### src/rtl/hazard_ctrl.sv
// Pipeline sequencing controller: resolves load-use, ID-stage branch/jump and
// multi-cycle data-memory stalls, with saturating perf counters and a timeout flag.
module hazard_ctrl #(
   parameter int CNT_W       = 16,
   parameter int MEM_TIMEOUT = 15
) (
   input  logic             clk_i,
   input  logic             rst_i,
   input  logic [4:0]       id_rsaddr_i,
   input  logic [4:0]       id_rtaddr_i,
   input  logic             id_uses_rt_i,
   input  logic             ex_memread_i,
   input  logic [4:0]       ex_rtaddr_i,
   input  logic             branch_taken_i,
   input  logic             jump_i,
   input  logic             dmem_req_i,
   input  logic             dmem_ack_i,
   output logic             pc_write_o,
   output logic             if_id_write_o,
   output logic             if_id_flush_o,
   output logic             id_ex_bubble_o,
   output logic             hold_o,
   output logic             err_o,
   output logic [CNT_W-1:0] stall_cnt_o,
   output logic [CNT_W-1:0] flush_cnt_o
);

   localparam int WAIT_W = $clog2(MEM_TIMEOUT + 1);
   localparam logic [WAIT_W-1:0] TIMEOUT_VAL = WAIT_W'(MEM_TIMEOUT);
   localparam logic [CNT_W-1:0]  CNT_MAX     = {CNT_W{1'b1}};

   typedef enum logic {RUN, MEM_WAIT} state_e;

   state_e            state_q, state_d;
   logic [WAIT_W-1:0] wait_cnt_q, wait_cnt_d;
   logic              err_q, err_d;
   logic [CNT_W-1:0]  stall_cnt_q, stall_cnt_d;
   logic [CNT_W-1:0]  flush_cnt_q, flush_cnt_d;

   logic mem_stall;
   logic load_use;

   assign load_use = ex_memread_i && (ex_rtaddr_i != 5'd0) &&
                     ((ex_rtaddr_i == id_rsaddr_i) ||
                      (id_uses_rt_i && (ex_rtaddr_i == id_rtaddr_i)));

   // NOTE: every signal written here gets a default first, so no path can infer a latch.
   always_comb begin
      state_d    = state_q;
      wait_cnt_d = wait_cnt_q;
      err_d      = err_q;
      mem_stall  = 1'b0;

      unique case (state_q)
         RUN: begin
            if (dmem_req_i && !dmem_ack_i) begin
               mem_stall  = 1'b1;
               state_d    = MEM_WAIT;
               wait_cnt_d = WAIT_W'(1);
            end
         end
         MEM_WAIT: begin
            if (dmem_ack_i) begin
               state_d    = RUN;
               wait_cnt_d = '0;
            end else if (wait_cnt_q == TIMEOUT_VAL) begin
               // Access abandoned: release the pipeline and flag the error.
               err_d      = 1'b1;
               state_d    = RUN;
               wait_cnt_d = '0;
            end else begin
               mem_stall  = 1'b1;
               wait_cnt_d = wait_cnt_q + WAIT_W'(1);
            end
         end
         default: state_d = RUN;
      endcase

      pc_write_o     = 1'b1;
      if_id_write_o  = 1'b1;
      if_id_flush_o  = 1'b0;
      id_ex_bubble_o = 1'b0;
      hold_o         = 1'b0;

      if (!rst_i) begin
         if (mem_stall) begin
            hold_o        = 1'b1;
            pc_write_o    = 1'b0;
            if_id_write_o = 1'b0;
         end else if (load_use) begin
            // ID instruction is held and re-evaluated, so a branch flush waits too.
            pc_write_o     = 1'b0;
            if_id_write_o  = 1'b0;
            id_ex_bubble_o = 1'b1;
         end else if (branch_taken_i || jump_i) begin
            if_id_flush_o = 1'b1;
         end
      end

      stall_cnt_d = stall_cnt_q;
      if ((hold_o || id_ex_bubble_o) && (stall_cnt_q != CNT_MAX))
         stall_cnt_d = stall_cnt_q + CNT_W'(1);

      flush_cnt_d = flush_cnt_q;
      if (if_id_flush_o && (flush_cnt_q != CNT_MAX))
         flush_cnt_d = flush_cnt_q + CNT_W'(1);
   end

   // NOTE: sequential state uses non-blocking assignments only, so every flop samples pre-edge values.
   always_ff @(posedge clk_i) begin
      if (rst_i) begin
         state_q     <= RUN;
         wait_cnt_q  <= '0;
         err_q       <= 1'b0;
         stall_cnt_q <= '0;
         flush_cnt_q <= '0;
      end else begin
         state_q     <= state_d;
         wait_cnt_q  <= wait_cnt_d;
         err_q       <= err_d;
         stall_cnt_q <= stall_cnt_d;
         flush_cnt_q <= flush_cnt_d;
      end
   end

   assign err_o       = err_q;
   assign stall_cnt_o = stall_cnt_q;
   assign flush_cnt_o = flush_cnt_q;

endmodule

### config.mk
export PLATFORM = ihp-sg13g2
export DESIGN_NAME = hazard_ctrl
export DESIGN_NICKNAME = d
export VERILOG_FILES = /design/src/rtl/hazard_ctrl.sv
export SDC_FILE = /design/constraint.sdc
export NUM_CORES = 1
export LEC_CHECK = 0
export BUFFER_PORTS_ARGS = -buffer_cell sg13g2_buf_2
export CAP_MARGIN = 20
export CORE_ASPECT_RATIO = 0.6
export CORE_MARGIN = 35
export CORE_UTILIZATION = 49
export DETAILED_ROUTE_END_ITERATION = 8
export PLACE_DENSITY_LB_ADDON = 0.08
export SYNTH_ARGS = -nofsm -noshare
export SYNTH_HDL_FRONTEND = slang
export SYNTH_SLANG_ARGS = --single-unit
### constraint.sdc
create_clock -name clk_i -period 1.2 [get_ports clk_i]
set_input_delay 0.12 -clock clk_i [delete_from_list [all_inputs] [get_ports clk_i]]
set_output_delay 0.12 -clock clk_i [all_outputs]
set_load 0.02 [all_outputs]
Yosys cells after proc, flatten, opt, wreduce, memory -nomap -nowiden:

Index checks and enable logic that the tools add are counted.

* add/sub/neg operators: 3
* bitwise operators: 2
* multiplexer cells: 20
* equal/unequal tests: 6
* reductions and logical operators: 12

Operators with widths (count)
* 16-bit by 1-bit adder with 16-bit output (second input constant): 2
* 16-bit != test (second input constant): 2
* 1-bit two-way mux: 15
* 4-bit two-way mux: 3
* 5-bit equality test: 2
* 4-bit case mux with 2 select lines: 1
* 1-bit logical AND: 6
* 5-bit nonzero test: 1
* 4-bit by 1-bit adder with 4-bit output (second input constant): 1
* 4-bit equality test (second input constant): 1
* 1-bit logical OR: 3
* 3-bit AND reduction: 1
* 2-bit != test (second input constant): 1
* 1-bit NOT: 2
* 1-bit case mux with 2 select lines: 1
* 1-bit zero test: 1

* flip-flop bits (word level): 38

Logic depth before layout (Yosys ltp):

Gate-level depths: netlist (run 1).

* word-level depth: 9
* mapped depth: 8
* gate-level depth less buffers: 6

Worst setup path before layout (run 1):

OpenSTA, ideal clock, no wires.

* path kind: flip-flop to flip-flop
* start: register flush_cnt_q[1], in the netlist flush_cnt_o[1]
* end: register flush_cnt_q[11], in the netlist flush_cnt_o[11]
* period minus slack after synthesis: 1233 ps
* data arrival time: 1112 ps
* slack: -33 ps
* stages on the path, launching flop included: 8
* setup time: 122 ps
* buffers on the path: 1
* path through: dfrbpq_1 > and4_1 > and2_1 > buf_2 > nand2_1 > nand2b_1 > nor3_1 > mux2_1

* cells in the longest elaborated chain, start to end: 2

RTL lines
* from (decl): RTL line 38 `logic [CNT_W-1:0] flush_cnt_q, flush_cnt_d;`
* from (signal assigned): RTL line 122 `flush_cnt_q <= flush_cnt_d;`
* parallel branches: the longest is 2 deep, another holds 16-bit by 1-bit adder with 16-bit output

Parallel ways; which one is timed is not known.
A chain may end at the register's enable or synchronous reset.

Final worst setup path (run 1):

* start: register wait_cnt_q[0]
* end: output id_ex_bubble_o

* cells in the longest elaborated chain, start to end: 6

RTL lines
* from (decl): RTL line 35 `logic [WAIT_W-1:0] wait_cnt_q, wait_cnt_d;`
* from (signal assigned): RTL line 119 `wait_cnt_q <= wait_cnt_d;`
* 4-bit equality test: RTL line 66 `end else if (wait_cnt_q == TIMEOUT_VAL) begin`
* 1-bit two-way mux: RTL line 66
* 1-bit two-way mux: RTL line 63 `if (dmem_ack_i) begin`
* 1-bit case mux with 2 select lines: RTL line 54 `unique case (state_q)`
* 1-bit two-way mux: RTL line 86 `if (mem_stall) begin`
* 1-bit two-way mux: RTL line 85 `if (!rst_i) begin`
* to (decl): RTL line 21 `output logic id_ex_bubble_o,`

No other way between the ends.

==> metrics.md, run 1 <==
| Metric | Value |
|---|---|
| Status | finished with violations |
| Violated checks | negative setup slack |
| Most frequent cell after synthesis | dfrbpq_1 |
| Core box area | just over 0.008 mm2 |
| Total CTS buffers | 9 |
| Sequential power share | between 60 and 70% |
| Yosys reg bits | 38 |
| Reg2reg end | stall_cnt_o[7] |
| Post-synth top cells | dfrbpq_1, a21oi_1, inv_1, nor2_1, nand3_1 |
| CP endpoint | id_ex_bubble_o |
| Num rows | 18 |
| Worst path cell trace | and3_2 -> nand3_1 -> buf_2 -> nand2_2 -> buf_1 -> nand2_2 -> nor3_2 -> buf_2 |
| Initial DRC count | about 160 |
| Worst skew pair latency | about 230 ps |
| Layout Skew | around 3.5 ps |
| Combinational share of power | around an eighth |
| Max-cap viol count | 0 |
| Hold Fails Final Rpt | 0 |
| Worst reg2reg path depth | 11 |
| Max Fclk | between 0.7 and 0.8 GHz |
| Yosys warnings | 1 |
| Max Slew Vio Count | 0 |
| Sw Share | 17.55% |
| CP max stage cell | dfrbpq_1 |
| Die area | 0.02672 mm2 |
| Top cell type's share of synthesized area | between 40% and 50% |
| Critical R2R Launch | wait_cnt_q[0] |
| Die span in y | between 100 and 150 um |
| Vias | around 2500 |
| Final setup violation count | 34 |
| Placed Cells | 423 |
| Largest stage delay, worst path | 190 ps |
| Least-Margin Pin Slew | 211.6 ps |
| Startpoint Class | flop |
| Rel. slew slack | between 90% and 100% |
| Total track usage | under 10% |
| Worst EP arrival | between 1000 and 1500 ps |
| Routability Congestion | around 0.6 |
| Avg Cell Area, Syn | 15.47 um2 |
| Layout Nets | about 470 |
| WP buf/inv | 3 |
| Maximum VDD drop | between 6000 and 7000 uV |
| Syn Inst Count | 269 |
| Clock transition at path regs | 40 ps |
| Die width | 189.0 um |
| Largest net degree at the start of global routing | 9 |
| Footprint of the multi-input gates | between 0.002 and 0.0025 mm2 |
| ANT nets after route | 0 |
| TAP cells | 0 |
| H-Tree Depth | 3 |
| Final period util | 116.0% |
| Antenna cells | 0 |
| Leading post-synthesis cells by cell area | dfrbpq_1, a21oi_1, nand3_1 |
| IO Port Bufs | 60 |
| Hold Path Class | primary input to flop |
| DRC viols | 0 |
| Cell taking the most area after synthesis | dfrbpq_1 |
| Post-Route WL | approximately 11000 um |
| Ys flop type | dfrbpq_1 |
| Worst EP required | ~1100 ps |
| Pint | ~2300 uW |
| Detailed Place HPWL | approximately 8500 um |
| Flip-flop and latch area | ~0.0019 mm2 |
| Switch Pwr | ~480 uW |
| Max-fanout violation count | 0 |
| I/O pins | 61 |
| FILL cells | 337 |
| Post-Syn Area | roughly 0.0042 mm2 |
| Max FO, Critical Path | 2 |
| Clock network power share | 23.4% |
| CP top delay family | simple AND/OR/NAND/NOR gates |
| Leak | between 0.15 and 0.2 uW |
| Vias per Instance | 5.469 |
| RSZ-0062 raised after global routing | yes |
| Root Driver | buf_4 |
| First-pass GRT wire length | roughly 16000 um |
| Stages on worst setup path | 8 |
| Total grt overflow | 0 |
| DR pass1 iterations | 4 |
| Final Hold Slack | between 150 and 200 ps |
| CTS tree | done |
| Min Clock Period, post-route | 1392 ps |
| R2R setup slack | -160 ps |
| Share of cells above drive strength 1 | roughly 29% |
| Initial Util | a little over 50% |
| Vias in the first global route | 2611 |
| Setup ws final | -191.8 ps |
| Area growth syn-to-layout | 51.26% |
| Worst setup path start | wait_cnt_q[0] |
| Clk sinks | 38 |
| Initial antenna violation count | 0 |
| Routed WL per cell | 25.18 um |
| Non-Filler Instances | 456 |
| PD cells | 433.6 mW/mm2 |
| Synth cell types | 33 |
| Sequential element share of the synthesized area | between 40% and 50% |
| Critical Setup Path Class | flop to output pin |
| Setup crit end kind | output pin |
| Clock Path Buffers | 2 |
-- sequential cells by signal, summed over array words and instances (netlist names) --
name,count
stall_cnt_o,16
flush_cnt_o,16
state_q,1
err_o,1
wait_cnt_q,4
-- worst min-delay path by stage --
| stage | startpoint | to | slack [ps] | cells past startpoint |
|---|---|---|---|---|
| 6_report | rst_i | flush_cnt_o[9] | 180 | 3 |
| 5_1_grt | dmem_ack_i | wait_cnt_q[3] | 160 | 4 |
| 4_1_cts | rst_i | flush_cnt_o[9] | 150 | 3 |
| 3_5_place_dp | err_o | err_o | 310 | 2 |
| 3_3_place_gp | err_o | err_o | 280 | 2 |
| 2_1_floorplan | rst_i | flush_cnt_o[12] | 280 | 2 |
-- metrics by stage --
step | total power, uW | setup slack (ps) | area [um2] | TNS (ps) | utilization (%)
after global placement | 1973 | -151.9 | 5427 | -3284 | 67.27
final | 2730 | -191.8 | 6296 | -3046 | 78.05
after floorplan | 1884 | 3.876 | 4443 | 0 | -
after detailed placement | 1980 | -205.9 | 5427 | -3680 | 67.27
after CTS | 2669 | -142.4 | 5897 | -2141 | 73.10
after global routing | 2827 | -299.9 | 6296 | -5903 | 78.05
-- power groups by stage --
| stage | clock network [uW] | logic (uW) | registers [uW] |
|---|---|---|---|
| after floorplan | 0 | 118 | 1770 |
| after global placement | 0 | 219 | 1750 |
| after detailed placement | 0 | 225 | 1750 |
| after CTS | 664 | 274 | 1730 |
| after global routing | 716 | 381 | 1730 |
| final | 639 | 358 | 1730 |
-- layer usage --
metal	global-route usage, %	wire (um)
Metal4	0	239
Metal3	9.805	5480
Metal2	11.51	5739
Metal5	0	21
-- placed cells by master, fill, tap and decap left out --
cell and instances:
a21o_1 11, a21oi_1 13, a21oi_2 15, a221oi_1 2, a22oi_1 4, and2_1 4, and3_1 2, and3_2 1
and4_1 6, buf_1 69, buf_16 7, buf_2 60, buf_4 11, buf_8 13, dfrbpq_1 31, dfrbpq_2 7
inv_1 22, inv_4 1, mux2_1 4, nand2_1 9, nand2_2 5, nand2b_1 8, nand3_1 19, nand3b_1 5
nand4_1 4, nor2_1 19, nor2_2 2, nor2b_1 7, nor3_1 3, nor3_2 6, nor4_1 1, nor4_2 2
o21ai_1 18, or2_1 2, or3_1 8, or4_1 3, tiehi 38, xnor2_1 3, xor2_1 11
-- tightest hold or removal path, delay by kind of cell --
kind / cells / cell delay [ps]
buf+inv: 2 / 210
compound gates: 1 / 50
-- what timing repair did --
item | in CTS | in global routing
setup buffers | 11 | 7
hold buffers | 0 | 0
pin swaps | 5 | 31
resized for setup | 27 | 39
endpoints found under the setup margin | 27 | 37
-- cell type report --
cell class | count | area share, %
clock buffers | 14 | 2.651
inverters | 21 | 1.902
repair buffers | 146 | 26.40
clock inverters | 2 | 0.1729
multi-input cells | 197 | 34.73
tie cells | 38 | 4.380
flip-flops and latches | 38 | 29.77
-- cell families after synthesis --
logic type | synth area share [%]
flops | 44.73
buf+inv | 6.190
simple gates | 27.16
other cells | 0.1744
xor+xnor | 4.882
mux | 1.744
compound gates | 15.12
Power figures use the tool's default switching activity.
==> inputs of run 2 (changes only) <==
Settings changed: SKIP_CTS_REPAIR_TIMING set to 1.
==> run 2 against run 1 <==
The flow still finishes with violations (negative setup slack). Routed wire length decreased by 5.6%. Cell area decreased by 2.4%. Core utilization decreased by 1.9 points. Clock skew about the same. Count of clock-buffer cells in the layout unchanged. Sequential share of layout area increased by 0.76 points. Global-route usage decreased by 0.19 points.
==> metrics.md, run 2 (synthesized netlist as in run 1, its figures left out) <==
| Metric | Value |
|---|---|
| Commonest non-fill, non-tap cells in the layout | buf_1, buf_2, tiehi |
| Metal2 wire length | 5321 um |
| First-pass GRT wire length | between 15000 and 20000 um |
| IO Port Bufs | 60 |
| DP Area | 0.005427 mm2 |
| Layout Nets | about 480 |
| Pre-CTS WS | -205.9 ps |
| Max Fclk | ~0.74 GHz |
| Setup ws final | -157.7 ps |
| Total grt overflow | 0 |
| Worst EP arrival | between 1000 and 1500 ps |
| PD cells | 437.8 mW/mm2 |
| Post-Route WL | 10830 um |
| Max FO, Critical Path | 5 |
| TAP cells | 0 |
| Setup crit end kind | flop |
| Vias | 2469 |
| Min Clock Period, post-route | around 1400 ps |
| Routed WL per cell | 23.60 um |
| Die width | 189.0 um |
| Worst EP required | ~1300 ps |
| Startpoint Class | flop |
| CTS tree | done |
| Metal3 wire length | 5360 um |
| Rel. slew slack | approximately nine tenths |
| Commonest non-fill, non-tap cell in the layout | buf_1 |
| Leak | 0.1617 uW |
| Vias in the first global route | roughly 2500 |
| Post-route cell area | approximately 0.0061 mm2 |
| Placed Cells | around 420 |
| Violated checks | negative setup slack |
| Final Hold Slack | between 150 and 200 ps |
| Total CTS buffers | 9 |
| Area growth syn-to-layout | 47.65% |
| Layout Skew | around 3.2 ps |
| Clk sinks | 38 |
| I/O pins | 61 |
| Max-fanout violation count | 0 |
| Hold Path Class | primary input to flop |
| Final period util | 113.1% |
| Vias per Instance | roughly 5.4 |
| Least-Margin Pin Slew | 249.4 ps |
| Core box area | roughly 0.0081 mm2 |
| Initial antenna violation count | 0 |
| Share of cells above drive strength 1 | roughly 28% |
| Die area | about 0.027 mm2 |
| Non-Filler Instances | ~460 |
| Largest net degree at the start of global routing | 9 |
| Total track usage | between 5 and 6% |
| Metal4 wire length | 150 um |
| DRC viols | 0 |
| Clock transition at path regs | approximately 40 ps |
| Num rows | 18 |
| Detailed Place HPWL | around 8500 um |
| Critical Setup Path Class | flop to flop |
| Clock Path Buffers | 2 |
| Initial Util | between 50% and 60% |
| Worst skew pair latency | around 230 ps |
| Pwr Total | between 2000 and 3000 uW |
| Initial DRC count | between 100 and 150 |
| ANT nets after route | 0 |
| Max-cap viol count | 0 |
| DR pass1 iterations | 4 |
| Die span in y | around 140 um |
| Status | finished with violations |
| Root Driver | buf_4 |
| Routability Congestion | roughly 0.6 |
| Max Slew Vio Count | 0 |
| Antenna cells | 0 |
| H-Tree Depth | 3 |
| Final setup violation count | 26 |
| Hold Fails Final Rpt | 0 |
| RSZ-0062 raised after global routing | yes |
| Maximum VDD drop | about 7500 uV |
[run 2: changes by cell type in the layout (fill, tap and decap cells not counted), moves of 2 or more]
cell | previous run | this run
a21oi_1 | 13 | 15
a21oi_2 | 15 | 13
buf_1 | 69 | 73
buf_16 | 7 | 3
buf_2 | 60 | 65
[run 2: worst paths after layout]
check,startpoint,endpoint,slack [ps],cells after the start
worst max register to register,wait_cnt_q[0],stall_cnt_o[10],-160,12
worst max-delay path,wait_cnt_q[0],stall_cnt_o[10],-160,12
worst min-delay path,rst_i,flush_cnt_o[9],170,3
worst min register to register,err_o,err_o,310,2
[run 2: stage by stage]
stage	setup TNS [ps]	util, %
3_3_place_gp	-3284	67.27
4_1_cts	-1896	69.48
6_report	-1989	76.18
3_5_place_dp	-3680	67.27
2_1_floorplan	0	-
5_1_grt	-4735	76.18
[run 2: area by class of cell]
cell class,count,area [um2]
Clock buffer,14,166.9
Fill cell,360,1921
Tie cell,38,275.8
Clock inverter,2,10.89
Sequential cell,38,1876
Multi-Input combinational cell,197,2172
Inverter,21,127.0
Timing Repair Buffer,149,1517
[run 2: routing by layer]
metal / vias up / GRT usage [%] / part of all wire (%)
Metal5: - / 0 / 0
Metal4: 0 / 0 / 1.4
Metal3: 34 / 9.869 / 49
Metal2: 1119 / 10.57 / 49
Metal1: 1316 / - / -
[run 2: power by group]
part	switching [uW]	internal, uW
logic	154	162
registers	3.52	1730
clock network	316	327
[run 2: worst max-delay path: stages, from the launching register on]
cell and delay (ps):
dfrbpq_1 190, and3_2 150, nand3_1 110, buf_2 110
nand2_2 40, o21ai_1 70, buf_8 100, buf_16 70
buf_1 80, buf_8 80, buf_8 70, a21o_1 110
a21oi_2 60
